### src/rtl/control_index_decoder_if.sv
// Handshake bundle between the control-word producer, the index decoder and its consumer.
// With CONTROL_INDEX_ERRCNT_EN defined the bundle also carries the saturating error counter.
interface control_index_decoder_if #(
    parameter int AW = 2
);
    logic          in_valid;
    logic          in_ready;
    logic [7:0]    in_control;
    logic          out_valid;
    logic          out_ready;
    logic [2:0]    out_index;
    logic          out_err;
    logic [AW:0]   count;
`ifdef CONTROL_INDEX_ERRCNT_EN
    logic [7:0]    err_count;
`endif

    modport slave (
`ifdef CONTROL_INDEX_ERRCNT_EN
        output err_count,
`endif
        input  in_valid,
        input  in_control,
        input  out_ready,
        output in_ready,
        output out_valid,
        output out_index,
        output out_err,
        output count
    );

    modport master (
`ifdef CONTROL_INDEX_ERRCNT_EN
        input  err_count,
`endif
        output in_valid,
        output in_control,
        output out_ready,
        input  in_ready,
        input  out_valid,
        input  out_index,
        input  out_err,
        input  count
    );
endinterface

### src/rtl/control_index_decoder.sv
// Decodes one-hot control words to a 3-bit index (flagging illegal words) and queues them in a FIFO.
// Optional macro CONTROL_INDEX_ERRCNT_EN adds a saturating count of illegal words accepted.
module control_index_decoder #(
    parameter int DEPTH = 4,
    parameter int AW    = 2
) (
    input  logic                  clk,
    input  logic                  reset,
    control_index_decoder_if.slave bus
);
    localparam logic [AW:0] FULL = (AW+1)'(DEPTH);

    // Entry layout is {err, index[2:0]}; the highest set bit wins when several are set.
    function automatic logic [3:0] decode_ctrl(input logic [7:0] c);
        logic [2:0] idx;
        logic       err;
        idx = 3'd0;
        for (int k = 0; k < 8; k++) begin
            if (c[k]) idx = 3'(k);
        end
        err = (c == 8'd0) || ((c & (c - 8'd1)) != 8'd0);
        return {err, idx};
    endfunction

    logic [3:0]    r_mem [DEPTH];
    logic [AW-1:0] r_wptr;
    logic [AW-1:0] r_rptr;
    logic [AW:0]   r_count;
    logic [3:0]    r_head;

    logic          w_push;
    logic          w_pop;
    logic [3:0]    w_dec;
    logic [AW-1:0] w_rptr_nxt;
    logic [AW:0]   w_count_nxt;

    assign bus.in_ready  = (r_count != FULL);
    assign bus.out_valid = (r_count != '0);
    assign bus.out_index = r_head[2:0];
    assign bus.out_err   = r_head[3];
    assign bus.count     = r_count;

    assign w_push     = bus.in_valid && bus.in_ready;
    assign w_pop      = bus.out_valid && bus.out_ready;
    assign w_dec      = decode_ctrl(bus.in_control);
    assign w_rptr_nxt = w_pop ? r_rptr + AW'(1) : r_rptr;

    always_comb begin
        w_count_nxt = r_count;
        case ({w_push, w_pop})
            2'b10:   w_count_nxt = r_count + (AW+1)'(1);
            2'b01:   w_count_nxt = r_count - (AW+1)'(1);
            default: w_count_nxt = r_count;
        endcase
    end

    always_ff @(posedge clk) begin
        if (w_push && !reset) r_mem[r_wptr] <= w_dec;
    end

    // The head is registered so it holds the last popped entry once the FIFO drains;
    // when the next head is the word being written this edge it is taken from the decoder.
    always_ff @(posedge clk) begin
        if (reset) begin
            r_wptr  <= '0;
            r_rptr  <= '0;
            r_count <= '0;
            r_head  <= '0;
        end else begin
            if (w_push) r_wptr <= r_wptr + AW'(1);
            r_rptr  <= w_rptr_nxt;
            r_count <= w_count_nxt;
            if (w_count_nxt != '0) begin
                r_head <= (w_push && (r_wptr == w_rptr_nxt)) ? w_dec : r_mem[w_rptr_nxt];
            end
        end
    end

`ifdef CONTROL_INDEX_ERRCNT_EN
    logic [7:0] r_err_cnt;

    always_ff @(posedge clk) begin
        if (reset) begin
            r_err_cnt <= 8'd0;
        end else if (w_push && w_dec[3] && (r_err_cnt != 8'hFF)) begin
            r_err_cnt <= r_err_cnt + 8'd1;
        end
    end

    assign bus.err_count = r_err_cnt;
`endif
endmodule
### src/flat_wrapper.sv
// flat-port wrapper written by rule: the top's interface ports become plain ports
module control_index_decoder_flat 
#(
    parameter int DEPTH = 4,
    parameter int AW    = 2
)
  (clk, reset, bus_in_valid, bus_in_control, bus_out_ready, bus_in_ready, bus_out_valid, bus_out_index, bus_out_err, bus_count);
  control_index_decoder_if #(.AW(AW)) bus_i ();
  input  logic clk;
  input  logic reset;
  input wire logic [$bits(bus_i.in_valid)-1:0] bus_in_valid;
  input wire logic [$bits(bus_i.in_control)-1:0] bus_in_control;
  input wire logic [$bits(bus_i.out_ready)-1:0] bus_out_ready;
  output wire logic [$bits(bus_i.in_ready)-1:0] bus_in_ready;
  output wire logic [$bits(bus_i.out_valid)-1:0] bus_out_valid;
  output wire logic [$bits(bus_i.out_index)-1:0] bus_out_index;
  output wire logic [$bits(bus_i.out_err)-1:0] bus_out_err;
  output wire logic [$bits(bus_i.count)-1:0] bus_count;
  assign bus_i.in_valid = bus_in_valid;
  assign bus_i.in_control = bus_in_control;
  assign bus_i.out_ready = bus_out_ready;
  assign bus_in_ready = bus_i.in_ready;
  assign bus_out_valid = bus_i.out_valid;
  assign bus_out_index = bus_i.out_index;
  assign bus_out_err = bus_i.out_err;
  assign bus_count = bus_i.count;
  control_index_decoder #(.DEPTH(DEPTH), .AW(AW)) u_core (.clk(clk), .reset(reset), .bus(bus_i));
endmodule
### config.mk
export PLATFORM = ihp-sg13g2
export DESIGN_NAME = control_index_decoder_flat
export DESIGN_NICKNAME = d
export VERILOG_FILES = /design/src/rtl/control_index_decoder_if.sv /design/src/rtl/control_index_decoder.sv /design/src/flat_wrapper.sv
export SDC_FILE = /design/constraint.sdc
export NUM_CORES = 1
export LEC_CHECK = 0
export ABC_CLOCK_PERIOD_IN_PS = 3070
export BUFFER_PORTS_ARGS = -buffer_cell sg13g2_buf_2
export CAP_MARGIN = 20
export CELL_PAD_IN_SITES_DETAIL_PLACEMENT = 0
export CELL_PAD_IN_SITES_GLOBAL_PLACEMENT = 1
export CORE_AREA = 35 35 119 122
export DETAILED_ROUTE_END_ITERATION = 7
export DIE_AREA = 0 0 154 157
export PLACE_DENSITY_LB_ADDON = 0.1
export SETUP_SLACK_MARGIN = 0.1
export SYNTH_ARGS = -nofsm -noshare
export SYNTH_HDL_FRONTEND = slang
export SYNTH_SLANG_ARGS = --single-unit
### constraint.sdc
create_clock -name clk -period 3.07 [get_ports clk]
set_input_delay 0.1535 -clock clk [delete_from_list [all_inputs] [get_ports clk]]
set_output_delay 0.1535 -clock clk [all_outputs]
set_load 0.03 [all_outputs]
### ihp-sg13g2_excerpts/config.mk
# Some lines of ihp-sg13g2/config.mk
# A value set with ?= is a default, which the design's own settings replace.
export DONT_USE_CELLS += \
sg13g2_lgcp_1 \
sg13g2_sighold \
sg13g2_slgcp_1 \
sg13g2_dfrbp_2
export IO_PLACER_V ?= Metal2
export IO_PLACER_H ?= Metal3
export CORE_MARGIN ?= 17.5
export PLACE_DENSITY ?= 0.65
export MIN_ROUTING_LAYER    ?= Metal2
export MAX_ROUTING_LAYER    ?= Metal5
### ihp-sg13g2_excerpts/tech.lef
# Some lines of ihp-sg13g2/lef/sg13g2_tech.lef
LAYER Metal1
  TYPE ROUTING ;
  DIRECTION HORIZONTAL ;
  PITCH 0.42 ;
  WIDTH 0.16 ;
END Metal1
LAYER Metal2
  TYPE ROUTING ;
  DIRECTION VERTICAL ;
  PITCH 0.48 ;
  WIDTH 0.20 ;
END Metal2
LAYER Metal3
  TYPE ROUTING ;
  DIRECTION HORIZONTAL ;
  PITCH 0.42 ;
  WIDTH 0.20 ;
END Metal3
LAYER Metal4
  TYPE ROUTING ;
  DIRECTION VERTICAL ;
  PITCH 0.48 ;
  WIDTH 0.20 ;
END Metal4
LAYER Metal5
  TYPE ROUTING ;
  DIRECTION HORIZONTAL ;
  PITCH 0.42 ;
  WIDTH 0.20 ;
END Metal5
# Some lines of ihp-sg13g2/lef/sg13g2_stdcell.lef
SITE CoreSite
  CLASS CORE ;
  SIZE 0.48 BY 3.78 ;
END CoreSite
### ihp-sg13g2_excerpts/setRC.tcl
# Some lines of ihp-sg13g2/setRC.tcl
# kohm/um and pF/um, for estimates until the routed wires are extracted.
set_layer_rc -layer Metal2 -resistance 2.53519E-03 -capacitance 1.69121E-04
set_layer_rc -layer Metal3 -resistance 1.54329E-03 -capacitance 1.82832E-04
set_layer_rc -layer Metal4 -resistance 6.31424E-04 -capacitance 1.66454E-04
set_layer_rc -layer Metal5 -resistance 6.84051E-04 -capacitance 8.57431E-05
set_wire_rc -signal -resistance 2.07259E-03 -capacitance 1.73072E-04
set_wire_rc -clock -resistance 2.48603E-03 -capacitance 1.44812E-04
### ihp-sg13g2_excerpts/cells.lib
/* An excerpt, not the whole library; the values are those that the flow read. It holds, for a
   selection of cell families, the type with the most instances after synthesis (run 1). Some cells
   of the worst setup path after synthesis (run 1) are included. Delay tables are given for some
   arcs of that path, cut to the rows and columns near its slews and loads. Where several tables fit
   an arc's edges, the slowest sets its delay; tables that set no delay on this path are left out.
   The other tables are samples, cut to their first index points. Other cells, attributes and tables
   are omitted. */
/* ihp-sg13g2/lib/sg13g2_stdcell_typ_1p20V_25C.lib */
library (sg13g2_stdcell_typ_1p20V_25C) {
  delay_model : table_lookup;
  capacitive_load_unit (1,pf);
  leakage_power_unit : "1pW";
  time_unit : "1ns";
  voltage_unit : "1V";
  nom_temperature : 25;
  nom_voltage : 1.2;
  operating_conditions (sg13g2_stdcell_typ_1p20V_25C) {
    process : 1;
    temperature : 25;
    voltage : 1.2;
  }
  lu_table_template (TIMING_DELAY_7x7ds1) {
    variable_1 : input_net_transition;
    variable_2 : total_output_net_capacitance;
  }
  power_lut_template (passive_POWER_7x1ds1) {
    variable_1 : input_transition_time;
  }
  cell (sg13g2_a21o_1) {
    area : 12.7008;
    pin (X) {
      direction : "output";
      function : "((A1*A2)+B1)";
      timing () {
        related_pin : "A1";
        timing_sense : positive_unate;
        timing_type : combinational;
        when : "!B1";
        cell_fall (TIMING_DELAY_7x7ds1) {
          index_1 ("0.0186, 0.0966");
          index_2 ("0.001, 0.0234");
          values ( \
            "0.0920313, 0.15567", \
            "0.121914, 0.18623" \
          );
        }
      }
    }
    pin (A1) {
      direction : "input";
      capacitance : 0.00271758;
      rise_capacitance : 0.00270998;
      fall_capacitance : 0.00272519;
    }
    pin (A2) {
      direction : "input";
      capacitance : 0.00280734;
      rise_capacitance : 0.00285139;
      fall_capacitance : 0.00276328;
    }
    pin (B1) {
      direction : "input";
      capacitance : 0.00263163;
      rise_capacitance : 0.00269596;
      fall_capacitance : 0.00256731;
    }
  }
  cell (sg13g2_a21oi_1) {
    area : 9.072;
    cell_leakage_power : 114.477;
    pin (Y) {
      direction : "output";
      function : "!((A1*A2)+B1)";
    }
    pin (A1) {
      direction : "input";
      capacitance : 0.00301392;
      rise_capacitance : 0.00298592;
      fall_capacitance : 0.00304192;
    }
    pin (A2) {
      direction : "input";
      capacitance : 0.00304949;
      rise_capacitance : 0.00309582;
      fall_capacitance : 0.00300316;
    }
    pin (B1) {
      direction : "input";
      capacitance : 0.00287829;
      rise_capacitance : 0.0029488;
      fall_capacitance : 0.00280779;
    }
  }
  cell (sg13g2_buf_16) {
    area : 45.36;
    pin (X) {
      direction : "output";
      function : "A";
      timing () {
        related_pin : "A";
        timing_sense : positive_unate;
        timing_type : combinational;
        cell_fall (TIMING_DELAY_7x7ds1) {
          index_1 ("0.0966, 0.174");
          index_2 ("0.001, 0.3744");
          values ( \
            "0.100157, 0.167888", \
            "0.124746, 0.194519" \
          );
        }
      }
    }
    pin (A) {
      direction : "input";
      capacitance : 0.0170499;
      rise_capacitance : 0.0173358;
      fall_capacitance : 0.016764;
    }
  }
  cell (sg13g2_dfrbpq_1) {
    area : 48.9888;
    cell_leakage_power : 510.516;
    pin (Q) {
      direction : "output";
      function : "IQ";
    }
    pin (CLK) {
      direction : "input";
      capacitance : 0.00276968;
      rise_capacitance : 0.00296935;
      fall_capacitance : 0.00253673;
      internal_power () {
        rise_power (passive_POWER_7x1ds1) {
          index_1 ("0.0186, 0.0966, 0.174");
          values ( \
            "0.0110468, 0.0106605, 0.0106869" \
          );
        }
      }
    }
    pin (D) {
      direction : "input";
      capacitance : 0.00141962;
      rise_capacitance : 0.00140953;
      fall_capacitance : 0.00142972;
    }
    pin (RESET_B) {
      direction : "input";
      capacitance : 0.00508666;
      rise_capacitance : 0.00509659;
      fall_capacitance : 0.00507838;
    }
    ff (IQ,IQN) {
      clear : "RESET_B'";
      clocked_on : "CLK";
      next_state : "D";
    }
  }
  cell (sg13g2_nand3_1) {
    area : 9.072;
    pin (Y) {
      direction : "output";
      function : "!(A*B*C)";
      timing () {
        related_pin : "C";
        timing_sense : negative_unate;
        timing_type : combinational;
        cell_rise (TIMING_DELAY_7x7ds1) {
          index_1 ("0.0186, 0.0966");
          index_2 ("0.001, 0.0234");
          values ( \
            "0.0313866, 0.0958941", \
            "0.0617536, 0.139592" \
          );
        }
      }
    }
    pin (A) {
      direction : "input";
      capacitance : 0.00287977;
      rise_capacitance : 0.00291574;
      fall_capacitance : 0.0028438;
    }
    pin (B) {
      direction : "input";
      capacitance : 0.00300949;
      rise_capacitance : 0.00311491;
      fall_capacitance : 0.00290407;
    }
    pin (C) {
      direction : "input";
      capacitance : 0.00297917;
      rise_capacitance : 0.00310025;
      fall_capacitance : 0.00285809;
    }
  }
  cell (sg13g2_nor2_1) {
    area : 7.2576;
    cell_leakage_power : 82.9235;
    pin (Y) {
      direction : "output";
      function : "!(A+B)";
    }
    pin (A) {
      direction : "input";
      capacitance : 0.00304068;
      rise_capacitance : 0.00301218;
      fall_capacitance : 0.00306918;
    }
    pin (B) {
      direction : "input";
      capacitance : 0.00291906;
      rise_capacitance : 0.00299277;
      fall_capacitance : 0.00284534;
    }
  }
  cell (sg13g2_nor3_2) {
    area : 16.3296;
    pin (Y) {
      direction : "output";
      function : "!(A+B+C)";
      timing () {
        related_pin : "B";
        timing_sense : negative_unate;
        timing_type : combinational;
        cell_rise (TIMING_DELAY_7x7ds1) {
          index_1 ("0.0186, 0.0966");
          index_2 ("0.001, 0.0468, 0.078");
          values ( \
            "0.0646975, 0.269395, 0.406645", \
            "0.0892436, 0.298488, 0.43628" \
          );
        }
      }
    }
    pin (A) {
      direction : "input";
      capacitance : 0.00575969;
      rise_capacitance : 0.00569391;
      fall_capacitance : 0.00582547;
    }
    pin (B) {
      direction : "input";
      capacitance : 0.0057518;
      rise_capacitance : 0.00575015;
      fall_capacitance : 0.00575344;
    }
    pin (C) {
      direction : "input";
      capacitance : 0.00557185;
      rise_capacitance : 0.00574315;
      fall_capacitance : 0.00540054;
    }
  }
}
# [Word level (Yosys, flattened, before mapping)]
# Memory sizes are Yosys's and may differ from the RTL's. A register that Yosys moved wholly into a read port is not among the register bits.
# Cells that the tools add are included.
# Widths: inputs -> output; s select.
[word_totals] output_inout_bits=9 in_bits=12 ff_bits=7 memories=1 elab_cells=33 ram_bits=16
[classes] eq_ne=3 n_bitwise=1 n_mux=11 addsub=5 n_reduce_logical=9
[memory_table] name="u_core.r_mem" words=4 width=4 read_ports=1 rd_clocked_by_memory_dff=1 write_ports=1 line="control_index_decoder.sv:25" text="logic [3:0] r_mem [DEPTH];"
[ops] cell="$mux 3" n=4
[ops] cell="$and 8x8->8" n=1
[ops] cell="$logic_not 8->1" n=1
[ops] cell="$reduce_bool 8->1" n=1
[ops] cell="$sub 8x1->8 const B" n=1
[ops] cell="$mux 2" n=3
[ops] cell="$pmux 3 s2" n=1
[ops] cell="$reduce_bool 3->1" n=2
[ops] cell="$add 2x1->2 const B" n=2
[ops] cell="$add 3x1->3 const B" n=1
[ops] cell="$logic_and 1x1->1" n=3
[ops] cell="$mux 1" n=3
[ops] cell="$ne 3x3->1 const B" n=1
[ops] cell="$sub 3x1->3 const B" n=1
[ops] cell="$eq 2x1->1 const B" n=1
[ops] cell="$eq 2x2->1 const B" n=1
[ops] cell="$logic_not 1->1" n=1
[ops] cell="$logic_or 1x1->1" n=1

# [Depth between registers and ports, before layout]
# Gate-level depths: netlist (run 1).
[depth] depth_word=7 ltp_mapped=9 ltp_nobuf=6

# [Worst setup path before layout (run 1)]
# OpenSTA, ideal clock, no wires.
[synth_timing] path_type="register -> register" from="register u_core.r_count[0], in the netlist u_core.bus.count[0]" to="register u_core.r_head[2], read port of u_core.r_mem" period_less_slack_ns=1.377 required_time_ns=2.950 path_buffers=3 path_slack_ns=1.693 t_arrival_ns=1.257 stages_incl_launch_ff=10 setup_ns=0.120 path_cell_list="dfrbpq_1 buf_16 nor3_2 nand2b_1 buf_8 nand4_1 a21o_1 buf_4 or4_1 nand3_1"
[synth_via] elab_chain_len=5 word_cells_on_any_way=11 classes_between="2 x add/sub; 3 x eq/ne; 2 x mux; 4 x reduce/logical"
[synth_rtl] item="from (decl)" line="control_index_decoder.sv:28" text="logic [AW:0] r_count;"
[synth_rtl] item="from (signal assigned)" line="control_index_decoder.sv:72" text="r_count <= w_count_nxt;"
[synth_rtl] item="$ne 3x3->1 or $reduce_bool 3->1 (tied branches)" line="control_index_decoder.sv:37, control_index_decoder.sv:38"
[synth_rtl] item="$logic_and 1x1->1, on equally long branches" line="control_index_decoder.sv:43, control_index_decoder.sv:44"
[synth_rtl] item="$eq 2x1->1 or $eq 2x2->1 (tied branches)" line="control_index_decoder.sv:50" text="case ({w_push, w_pop})"
[synth_rtl] item="$pmux 3 s2" line="control_index_decoder.sv:50"
[synth_rtl] item="$reduce_bool 3->1" line="control_index_decoder.sv:73" text="if (w_count_nxt != '0) begin"
[synth_rtl] item="to (decl)" line="control_index_decoder.sv:29" text="logic [3:0] r_head;"
# Parallel ways exist; a longest one is shown, timed or not.
# A chain may end at the register's enable or synchronous reset.

# [Worst setup path after layout (run 1)]
[layout_timing] from="register u_core.r_count[0], in the netlist u_core.bus.count[0]" to="register u_core.r_head[3], read port of u_core.r_mem"
# Same word-level chain as after synthesis.

# [Cells and area after synthesis (run 1), for the excerpt's cell types]
[synth_cell_usage] cell="dfrbpq_1" n=27 area_um2=1322.7
[synth_cell_usage] cell="nor2_1" n=26 area_um2=188.7
[synth_cell_usage] cell="a21oi_1" n=14 area_um2=127.0
[synth_cell_usage] cell="nand3_1" n=11 area_um2=99.8
[synth_cell_usage] cell="nor3_2" n=4 area_um2=65.3
[synth_cell_usage] cell="buf_16" n=1 area_um2=45.4
[synth_cell_usage] cell="a21o_1" n=1 area_um2=12.7
[synth_cell_usage] cell="other types (26)" n=93 area_um2=1228.2
[synth_cell_usage] cell="total" n=177 area_um2=3089.8

# [Cell delays on the worst setup path before layout (run 1)]
# OpenSTA, ideal clock, no wires.
[synth_path_start] path_type="register -> register" launch_clock_arrival_ns=0.0000
[synth_arcs] cell="dfrbpq_1" pins="CLK->Q" edge_in_out="rise->fall" in_slew_ns=0.0000 fanout=2 load_cap_pF=0.0468 cell_delay_ns=0.2519
[synth_arcs] cell="buf_16" pins="A->X" edge_in_out="fall->fall" in_slew_ns=0.1482 fanout=10 load_cap_pF=0.0320 cell_delay_ns=0.1223
[synth_arcs] cell="nor3_2" pins="B->Y" edge_in_out="fall->rise" in_slew_ns=0.0270 fanout=5 load_cap_pF=0.0169 cell_delay_ns=0.1386
[synth_arcs] cell="nand2b_1" pins="A_N->Y" edge_in_out="rise->rise" in_slew_ns=0.1574 fanout=1 load_cap_pF=0.0087 cell_delay_ns=0.1249
[synth_arcs] cell="buf_8" pins="A->X" edge_in_out="rise->rise" in_slew_ns=0.0517 fanout=7 load_cap_pF=0.0320 cell_delay_ns=0.0841
[synth_arcs] cell="nand4_1" pins="C->Y" edge_in_out="rise->fall" in_slew_ns=0.0308 fanout=1 load_cap_pF=0.0027 cell_delay_ns=0.0970
[synth_arcs] cell="a21o_1" pins="A1->X" edge_in_out="fall->fall" in_slew_ns=0.0748 fanout=1 load_cap_pF=0.0036 cell_delay_ns=0.1208
[synth_arcs] cell="buf_4" pins="A->X" edge_in_out="fall->fall" in_slew_ns=0.0301 fanout=8 load_cap_pF=0.0213 cell_delay_ns=0.0820
[synth_arcs] cell="or4_1" pins="B->X" edge_in_out="fall->fall" in_slew_ns=0.0315 fanout=1 load_cap_pF=0.0029 cell_delay_ns=0.1929
[synth_arcs] cell="nand3_1" pins="C->Y" edge_in_out="fall->rise" in_slew_ns=0.0426 fanout=1 load_cap_pF=0.0014 cell_delay_ns=0.0420
[synth_path_end] t_arrival_ns=1.2566 required_time_ns=2.9500 path_slack_ns=1.6934

==> run summary, run 1 <==
======================================================================================================
Share of the yosys chip area belonging to registers                                              42.8%
Via count of the first global-routing pass                                                        1382
Non-filler cells in the finished layout                                                            224
Root Buffer Master                                                                               buf_4
CTS Buf Count                                                                                        5
Metal3 Routed Length                                                                           2450 um
Clock transition at the register clock pins on the worst setup and hold paths after CTS        0.05 ns
Core Box Area                                                                              0.00695 mm2
Total number of nets in the final design                                                           237
Hold Path Depth                                                                                      2
Placed cell count                                                                                  218
Count of nets left with antenna violations after detail routing                                      0
Post-route DRC                                                                                       0
Skew-Pair Late Insertion Delay                                                                 0.20 ns
Gate Count Post-Synth                                                                              177
Avg Inst Size Synth                                                                           17.5 um2
Num Clock Sinks                                                                                     27
Number of synthesized register bits                                                                 27
Average wire per cell in the routed design                                                     24.5 um
Fin Setup TNS                                                                                     0 ns
Worst slew pin tran                                                                           0.507 ns
Antenna violations before repair                                                                     0
I/O pin count                                                                                       21
Routed length on Metal2                                                                        2970 um
Setup skew after layout                                                                     0.00568 ns
Top cell type's share of synthesized area                                                        42.8%
Global placement routability congestion                                                          0.494
Number of search-and-repair iterations in the first detailed-routing pass                            4
CP Data Arrival Time                                                                           1.55 ns
Synth area leader                                                                             dfrbpq_1
Layout filler cell count                                                                           417
Final period util                                                                                47.7%
Worst path required time                                                                       3.16 ns
Avg Vias per Cell                                                                                 5.99
Crit end category                                                                                 flop
Post-Place Cell Area                                                                       0.00336 mm2
Worst-case vdd ir drop                                                                         1.44 mV
Final critical-path required period                                                            1.46 ns
Overall routing resource usage                                                                   3.07%
Die extent in y                                                                                 157 um
Static leakage power                                                                            231 nW
Total count of hold-check failures in the final report                                               0
Slew Limit Headroom                                                                              79.8%
Post-detail-place hpwl                                                                         4420 um
Overall Power                                                                                 0.967 mW
Maximum net fanout on the critical path                                                              8
TritonCTS clock tree                                                                             built
Share of layout cells above drive strength 1                                                     14.3%
Maximum clock path buffer count                                                                      2
Highest attainable clock frequency                                                             683 MHz
Status                                                                                       completed
Initial detailed-routing violation count                                                            62
Count of port buffers added during placement                                                        20
Count of instances resized after the clock tree is built                                             0
Final setup vio count                                                                                0
Netlist area before placement                                                              0.00309 mm2
CTS H-tree depth                                                                                     2
Hold buffer count at cts                                                                             0
Post-CTS repair timing setup buffer count                                                            0
Syn. warnings                                                                                        1
Pwr Density                                                                                 281 mW/mm2
Total via count in the routed design                                                              1342
Global-route wire length before repair                                                         8470 um
Overall die width                                                                               154 um
Number of violations of the max-capacitance limit                                                    0
Count of inserted antenna diode cells                                                                0
Top cells by area, synth                                                                  dfrbpq_1 (43%), mux4_1 (9.9%), nor2_1 (6.1%), mux2_1 (4.7%), a21oi_1 (4.1%)
Min-delay worst type                                                                      input port to flop
Synthesis-to-layout area growth                                                                  11.2%
Area of the die                                                                             0.0242 mm2
Unrepaired setup endpoints after global routing                                                  false
Worst setup path category                                                                 flop to flop
Tap Count                                                                                            0
Wire length on Metal4                                                                            69 um
Routed wire length                                                                             5490 um
Starting utilization of the core area                                                            44.5%
Number of slew-limit violations in the final report                                                  0
FP Rows                                                                                             22
Total congestion overflow                                                                            0
Post-route cell area                                                                       0.00344 mm2
Worst Reg2Reg Path Length in Cells                                                                   7
Largest net degree at the start of global routing                                                    9
Pins over their fanout limit                                                                         0
CP Launch Type                                                                                    flop
Unique cell type count in the Yosys netlist                                                         33
======================================================================================================
## power by group
group	internal, mW	switching (mW)	total, mW
Sequential	0.573	0.0416	0.614
Combinational	0.108	0.107	0.215
Clock	0.0613	0.0760	0.138
Total	0.742	0.225	0.967
## metrics by stage
stage                     hold WS [ns]  worst slack (ns)  util (%)
after floorplan                  0.272              1.69         -
after global placement           0.282              1.62      48.4
after detailed placement         0.290              1.62      48.4
after CTS                        0.117              1.59      49.5
after global routing             0.115              1.50      49.5
final                            0.124              1.61      49.5
## registers in the layout (all words and copies together), names as in the netlist
register,count
u_core.bus.count,3
u_core.r_head,4
u_core.r_mem,16
u_core.r_rptr,2
u_core.r_wptr,2
## cells in the mapped netlist
cell and n:
dfrbpq_1 27, nor2_1 26, a21oi_1 14, nand3_1 11, inv_1 10, o21ai_1 10, mux2_1 8, mux4_1 8
xnor2_1 7, nand2b_1 6, nand2_1 5, and3_1 4, nor3_2 4, nor4_1 4, a221oi_1 3, a22oi_1 3
buf_1 3, nor3_1 3, or4_1 3, buf_2 2, inv_2 2, nand4_1 2, nor2b_1 2, a21o_1 1
buf_16 1, buf_4 1, buf_8 1, nand3b_1 1, nor2_2 1, or2_1 1, or3_1 1, tiehi 1
xor2_1 1
## logic make-up (layout without fill, tap and decap cells)
logic type      after synthesis  after routing  share of synthesized area, %
other cells                   1             27                         0.235
simple gates                 74             74                          22.5
mux                          16             16                          14.6
buf+inv                      20             41                          6.22
compound gates               31             31                          9.92
flops                        27             27                          42.8
xor+xnor                      8              8                          3.76
## metal layers
| layer | GRT usage, % | up-vias | share of wire (%) |
|---|---|---|---|
| Metal3 | 5.14 | 10 | 45 |
| Metal5 | 0 | - | 0 |
| Metal4 | 0 | 0 | 1.3 |
| Metal1 | - | 729 | - |
| Metal2 | 7.41 | 603 | 54 |
## worst paths after layout
| kind | startpoint | to | slack (ns) |
|---|---|---|---|
| setup reg to reg | u_core.bus.count[0]$_SDFF_PP0_ | u_core.r_head[3]$_SDFFE_PP0P_ | 1.61 |
| hold reg to reg | u_core.r_mem[3][3]$_DFFE_PP_ | u_core.r_mem[3][3]$_DFFE_PP_ | 0.30 |
| hold / removal | reset | u_core.r_rptr[1]$_SDFF_PP0_ | 0.12 |
| setup / recovery | u_core.bus.count[0]$_SDFF_PP0_ | u_core.r_head[3]$_SDFFE_PP0P_ | 1.61 |
## placed cells by master, fill, tap and decap left out, types with 2 or more instances in the layout
cell type	count
nor2_1	26
buf_1	3
and3_1	4
tiehi	27
a21oi_1	14
or4_1	3
nor4_1	4
a22oi_1	3
nor3_1	3
inv_2	2
o21ai_1	10
inv_1	11
nand4_1	2
buf_2	20
buf_4	5
nor3_2	4
dfrbpq_1	27
nor2b_1	2
mux4_1	8
mux2_1	8
nand3_1	11
a221oi_1	3
xnor2_1	7
nand2b_1	6
nand2_1	5
## critical path, stage by stage (launching register included)
cell,delay [ns]
dfrbpq_1,0.23
buf_1,0.17
nand2b_1,0.11
o21ai_1,0.17
nand2b_1,0.18
a21o_1,0.21
nor4_1,0.18
or3_1,0.11
## final cells by class
type / count / area, um2 / area share [%]
Clock buffer: 5 / 72.6 / 2.11
Clock inverter: 1 / 5.44 / 0.158
Inverter: 12 / 68.9 / 2.01
Multi-Input combinational cell: 129 / 1570 / 45.6
Sequential cell: 27 / 1320 / 38.5
Tie cell: 27 / 196 / 5.70
Timing Repair Buffer: 23 / 203 / 5.91
Note: power is estimated with default switching activity, not from simulation.
==> run 2: changes to the inputs <==
Settings changed: ABC_CLOCK_PERIOD_IN_PS 3070 to 1200, CORE_AREA 35 35 119 122 to 35 35 121 124, DIE_AREA 0 0 154 157 to 0 0 156 159.
Clock period 3.07 ns to 1.2 ns, I/O delays scaled along.
==> run 2 against run 1 <==
  * Maximum frequency rose by 26%
  * Hold slack improved by 0.039 ns
  * Power rose to 2.7 times the previous value
  * Global-route usage rose by 0.10 points
  * Final cell count rose by 15%
  * Largest cell class unchanged
  * Flip-flop and latch count did not move
  * Sequential power rose to 2.6 times the previous value
  * Non-clock buffer count rose by 32
  * Highest routed layer unchanged
  * Design area rose by 12%
  * Register-to-register slack got worse by 1.6 ns
  * Clock power rose to 2.7 times the previous value
==> run summary, run 2 (synthesis gave the netlist of run 1 again) <==
======================================================================================================
Status                                                                                       completed
R2r endpoint                                                                              u_core.r_head[3]$_SDFFE_PP0P_
Register with the highest flop count                                                      u_core.r_mem
Cell at the slowest stage of the critical path                                                  mux4_1
Global-route wire length before repair                                                         9330 um
Crit end category                                                                                 flop
Num Clock Sinks                                                                                     27
Post-route DRC                                                                                       0
Total via count in the routed design                                                              1487
Avg Vias per Cell                                                                                 5.76
CTS H-tree depth                                                                                     2
CP Launch Type                                                                                    flop
Synthesis-to-layout area growth                                                                  24.1%
Register-to-register setup slack                                                               0.04 ns
Beginning of the worst register-to-register path                                          u_core.bus.count[0]$_SDFF_PP0_
Worst-case vdd ir drop                                                                         3.50 mV
Unrepaired setup endpoints after global routing                                                   true
Final critical-path required period                                                            1.16 ns
Static leakage power                                                                            226 nW
Overall routing resource usage                                                                   3.17%
Die extent in y                                                                                 159 um
Setup skew after layout                                                                     0.00830 ns
Maximum net fanout on the critical path                                                              4
Global placement routability congestion                                                          0.499
Pins over their fanout limit                                                                         0
Number of slew-limit violations in the final report                                                  0
Total number of nets in the final design                                                           269
Initial detailed-routing violation count                                                           100
Fin Setup TNS                                                                                     0 ns
Worst slew pin tran                                                                           0.370 ns
Critical path, cell by cell                                                               nor3_2, buf_2, nor2_2, mux4_1, mux2_1, and3_1, or3_1
Pwr Density                                                                                 677 mW/mm2
Via count of the first global-routing pass                                                        1529
Routed wire length                                                                             6000 um
Hold Path Depth                                                                                      3
Hold WS                                                                                       0.163 ns
FP Rows                                                                                             22
Starting utilization of the core area                                                            43.2%
Largest net degree at the start of global routing                                                    9
Launch point of the worst hold path                                                              reset
Total count of hold-check failures in the final report                                               0
Tap Count                                                                                            0
Non-filler cells in the finished layout                                                            258
CTS Buf Count                                                                                        5
I/O pin count                                                                                       21
Highest attainable clock frequency                                                             860 MHz
Number of flip-flops in the largest register                                                        16
Worst setup path category                                                                 flop to flop
Overall Power                                                                                  2.60 mW
Number of violations of the max-capacitance limit                                                    0
Maximum clock path buffer count                                                                      2
Area of the die                                                                             0.0248 mm2
End point of the most critical hold path                                                  u_core.r_head[3]$_SDFFE_PP0P_
Post-detail-place hpwl                                                                         4800 um
TritonCTS clock tree                                                                             built
Most common library cell in the layout ignoring fill and taps                                    buf_2
Slew Limit Headroom                                                                              85.2%
Root Buffer Master                                                                               buf_4
Share of layout cells above drive strength 1                                                     24.8%
Final period util                                                                                97.0%
Min-delay worst type                                                                      input port to flop
Worst path required time                                                                       1.29 ns
Core Util, Final                                                                                 53.7%
Placed cell count                                                                                  239
Delay of the slowest cell on the worst path                                                    0.26 ns
Leading cell types in the layout, fill and taps excluded                                  buf_2 (32), tiehi (27), nor2_1 (24)
Clock transition at the register clock pins on the worst setup and hold paths after CTS        0.05 ns
Core Box Area                                                                              0.00715 mm2
Average wire per cell in the routed design                                                     23.2 um
Overall die width                                                                               156 um
Total congestion overflow                                                                            0
Antenna violations before repair                                                                     0
Final setup vio count                                                                                0
Count of nets left with antenna violations after detail routing                                      0
Worst Reg2Reg Path Length in Cells                                                                   7
Count of inserted antenna diode cells                                                                0
CP Data Arrival Time                                                                           1.25 ns
Count of port buffers added during placement                                                        20
Number of search-and-repair iterations in the first detailed-routing pass                            4
Skew-Pair Late Insertion Delay                                                                 0.20 ns
======================================================================================================
[run 2: cell types whose count changed in the layout (fill, tap and decap cells not counted), sizes merged]
cell  before  now
buf       28   62
[run 2: worst max-delay path by stage]
stage | from | end | slack (ns)
3_5_place_dp | u_core.bus.count[2]$_SDFF_PP0_ | u_core.r_head[3]$_SDFFE_PP0P_ | -0.03
3_3_place_gp | u_core.bus.count[2]$_SDFF_PP0_ | u_core.r_head[3]$_SDFFE_PP0P_ | 0.007
4_1_cts | u_core.bus.count[0]$_SDFF_PP0_ | u_core.r_head[3]$_SDFFE_PP0P_ | 0.03
6_report | u_core.bus.count[0]$_SDFF_PP0_ | u_core.r_head[3]$_SDFFE_PP0P_ | 0.04
2_1_floorplan | u_core.bus.count[0]$_SDFF_PP0_ | u_core.r_head[2]$_SDFFE_PP0P_ | -0.08
5_1_grt | u_core.bus.count[0]$_SDFF_PP0_ | u_core.r_head[2]$_SDFFE_PP0P_ | -0.01
[run 2: per-layer routing]
layer	vias up	global-route usage, %	wire length [um]
Metal1	799	-	-
Metal2	672	7.50	3220
Metal3	16	5.38	2710
Metal4	0	0	68
Metal5	-	0	0
[run 2: worst max-delay path: cells and delay by family (launching register included)]
kind                   cells  cell delay (ns)
buffers and inverters      1             0.09
muxes                      2             0.38
DFF                        1             0.21
and+or+nand+nor            4             0.38
[run 2: layout make-up]
class | instances | area [um2]
Clock buffer | 7 | 87.1
Clock inverter | 1 | 5.44
Fill cell | 410 | 3310
Inverter | 12 | 68.9
Multi-Input combinational cell | 129 | 1610
Sequential cell | 27 | 1330
Tie cell | 27 | 196
Timing Repair Buffer | 55 | 537
[run 2: power by group]
group,switching (mW),internal (mW)
logic,0.310,0.339
registers,0.107,1.47
clock network,0.198,0.176
[run 2: per-stage QoR]
step           setup slack (ns)  cell area (um2)
2_1_floorplan           -0.0770             3300
3_3_place_gp            0.00684             3530
3_5_place_dp            -0.0326             3530
4_1_cts                  0.0317             3750
5_1_grt                 -0.0141             3840
6_report                 0.0365             3840
[run 2: timing repair]
action | 4_1_cts | 5_1_grt
pin swaps | 7 | 9
setup buffers | 9 | 2
setup endpoints to repair | 15 | 15
resized for setup | 11 | 14
hold buffers | 0 | 0
==> run 3: changes to the inputs <==
Settings changed: CELL_PAD_IN_SITES_DETAIL_PLACEMENT 0 to not set, CELL_PAD_IN_SITES_GLOBAL_PLACEMENT 1 to not set, CORE_AREA 35 35 121 124 to 35 35 119 122, DIE_AREA 0 0 156 159 to 0 0 154 157, PLACE_DENSITY set to 0.67, PLACE_DENSITY_LB_ADDON 0.1 to not set.
==> run 3 against run 2 <==
  * Combinational power fell by 3.5%
  * First-iteration DRC count fell by 37%
  * Register-to-register slack worse by 0.03 ns
  * Wire length is 8.1% lower
  * Core utilization rose by 1.7 points
  * Sequential power about the same
  * Design area increased by 0.33%
  * Die area shrank 2.5%
  * Critical path depth is the same
==> run summary, run 3 (synthesis gave the netlist of run 1 again) <==
======================================================================================================
Status                                                                                       completed
Core Util, Final                                                                                 55.4%
Tap Count                                                                                            0
Root Buffer Master                                                                               buf_4
Worst-case vdd ir drop                                                                         2.77 mV
CP Data Arrival Time                                                                           1.28 ns
Via count of the first global-routing pass                                                        1449
Final critical-path required period                                                            1.19 ns
Avg Vias per Cell                                                                                 5.53
Register with the highest flop count                                                      u_core.r_mem
Count of port buffers added during placement                                                        20
Count of nets left with antenna violations after detail routing                                      0
Setup skew after layout                                                                     0.00260 ns
Sw Ratio                                                                                         23.4%
Maximum net fanout on the critical path                                                              5
Total number of nets in the final design                                                           271
Clock transition at the register clock pins on the worst setup and hold paths after CTS        0.05 ns
Worst setup path category                                                                 flop to flop
Number of flip-flops in the largest register                                                        16
I/O pin count                                                                                       21
Unrepaired setup endpoints after global routing                                                   true
Share of layout cells above drive strength 1                                                     26.5%
Cell Int Power                                                                                 1.97 mW
Gate power share                                                                                 24.3%
Clk network pwr share                                                                            14.5%
Starting utilization of the core area                                                            44.5%
Hold buffer count at cts                                                                             0
Num Clock Sinks                                                                                     27
Pins over their fanout limit                                                                         0
Layout filler cell count                                                                           380
Average wire per cell in the routed design                                                     21.2 um
Post-route DRC                                                                                       0
CTS H-tree depth                                                                                     2
Total via count in the routed design                                                              1437
Delay of the slowest cell on the worst path                                                    0.20 ns
Largest net degree at the start of global routing                                                    9
Antenna violations before repair                                                                     0
Highest attainable clock frequency                                                             841 MHz
Global-route wire length before repair                                                         8420 um
CTS Buf Count                                                                                        5
Critical path, cell by cell                                                               nor3_2, nand2b_2, buf_2, mux4_1, mux2_1, and3_1, or3_1
Core Box Area                                                                              0.00695 mm2
Static leakage power                                                                            215 nW
Fraction of Metal2 tracks used by global routing                                                 7.26%
Count of inserted antenna diode cells                                                                0
Initial detailed-routing violation count                                                            63
Busiest layer in global routing                                                                 Metal2
Cell at the slowest stage of the critical path                                                dfrbpq_2
Routed length on Metal2                                                                        2920 um
FP Rows                                                                                             22
Post-detail-place hpwl                                                                         4230 um
Min-delay worst type                                                                      input port to flop
Total congestion overflow                                                                            0
Most common library cell in the layout ignoring fill and taps                                    buf_2
Synthesis-to-layout area growth                                                                  24.5%
Metal3 Routed Length                                                                           2550 um
Final setup vio count                                                                                0
Number of violations of the max-capacitance limit                                                    0
Total count of hold-check failures in the final report                                               0
Global-route track usage on Metal3                                                               5.21%
Maximum clock path buffer count                                                                      2
Routed wire length                                                                             5510 um
Slew Limit Headroom                                                                              89.9%
Net Sw Power                                                                                  0.602 mW
Number of search-and-repair iterations in the first detailed-routing pass                            4
Fin Setup TNS                                                                                     0 ns
Overall routing resource usage                                                                   3.06%
Die extent in y                                                                                 157 um
GRT Metal4 Usage                                                                                    0%
Leading cell types in the layout, fill and taps excluded                                  buf_2 (30), tiehi (27), buf_1 (26)
Worst slew pin tran                                                                           0.254 ns
Skew-Pair Late Insertion Delay                                                                 0.20 ns
Overall die width                                                                               154 um
Area of the die                                                                             0.0242 mm2
TritonCTS clock tree                                                                             built
CP Launch Type                                                                                    flop
Portion of total power attributed to sequential cells                                            61.2%
Wire length on Metal4                                                                            51 um
Pwr Density                                                                                 669 mW/mm2
Worst path required time                                                                       1.29 ns
Final period util                                                                                99.1%
Crit end category                                                                                 flop
Global placement routability congestion                                                          0.494
Number of slew-limit violations in the final report                                                  0
======================================================================================================
## run 3: cell types whose count changed in the layout (fill, tap and decap cells not counted), sizes merged
cell,delta
buf,+2
## run 3: power by group through the flow
stage / Combinational (mW) / Sequential, mW / Clock, mW
finish: 0.626 / 1.58 / 0.373
global route: 0.691 / 1.59 / 0.424
CTS: 0.592 / 1.57 / 0.390
detailed placement: 0.575 / 1.59 / 0
global placement: 0.568 / 1.58 / 0
floorplan: 0.438 / 1.60 / 0
## run 3: timing repair
| item | in CTS | in global routing |
|---|---|---|
| pin swaps | 3 | 8 |
| hold endpoints to repair | 0 | 0 |
| gates resized for setup | 2 | 26 |
| setup buffers | 6 | 8 |
| endpoints found under the setup margin | 12 | 17 |
| cloned | 0 | 0 |
## run 3: worst max-delay path: cells and delay by family, from the launching register on
kind	cells	cell delay, ns
simple gates	4	0.54
buf+inv	1	0.10
mux	2	0.24
flops	1	0.20
## run 3: final timing paths
check                           slack (ns)                           start                       endpoint  depth (start not counted)
worst max-delay path                  0.01  u_core.bus.count[2]$_SDFF_PP0_  u_core.r_head[3]$_SDFFE_PP0P_                          7
worst min-delay path                  0.04                           reset  u_core.r_wptr[1]$_SDFFE_PP0P_                          2
worst max register to register        0.01  u_core.bus.count[2]$_SDFF_PP0_  u_core.r_head[3]$_SDFFE_PP0P_                          7
worst min register to register        0.30    u_core.r_mem[3][3]$_DFFE_PP_   u_core.r_mem[3][3]$_DFFE_PP_                          2
## run 3: final cells by class
class,count,area (um2),share of cell area (%)
clock buffer,7,87.1,2.26
inverter,12,68.9,1.79
timing repair buffer,57,499,13.0
tie,27,196,5.09
sequential,27,1330,34.5
clock inverter,1,5.44,0.141
multi-input combinational,129,1660,43.2
## run 3: routing by layer
layer	up-vias	part of all wire (%)
Metal3	12	46
Metal5	-	0
Metal1	801	-
Metal4	0	0.93
Metal2	624	53
## run 3: metrics by stage
stage	cells	instance area, um2	hold slack, ns	power (mW)	worst slack (ns)
floorplan	203	3300	0.222	2.03	-0.0770
global placement	238	3520	0.250	2.15	0.0144
detailed placement	238	3520	0.246	2.16	0.0152
CTS	252	3670	0.0266	2.55	0.0294
global route	260	3850	0.0439	2.70	-0.0626
finish	260	3850	0.0416	2.57	0.0112
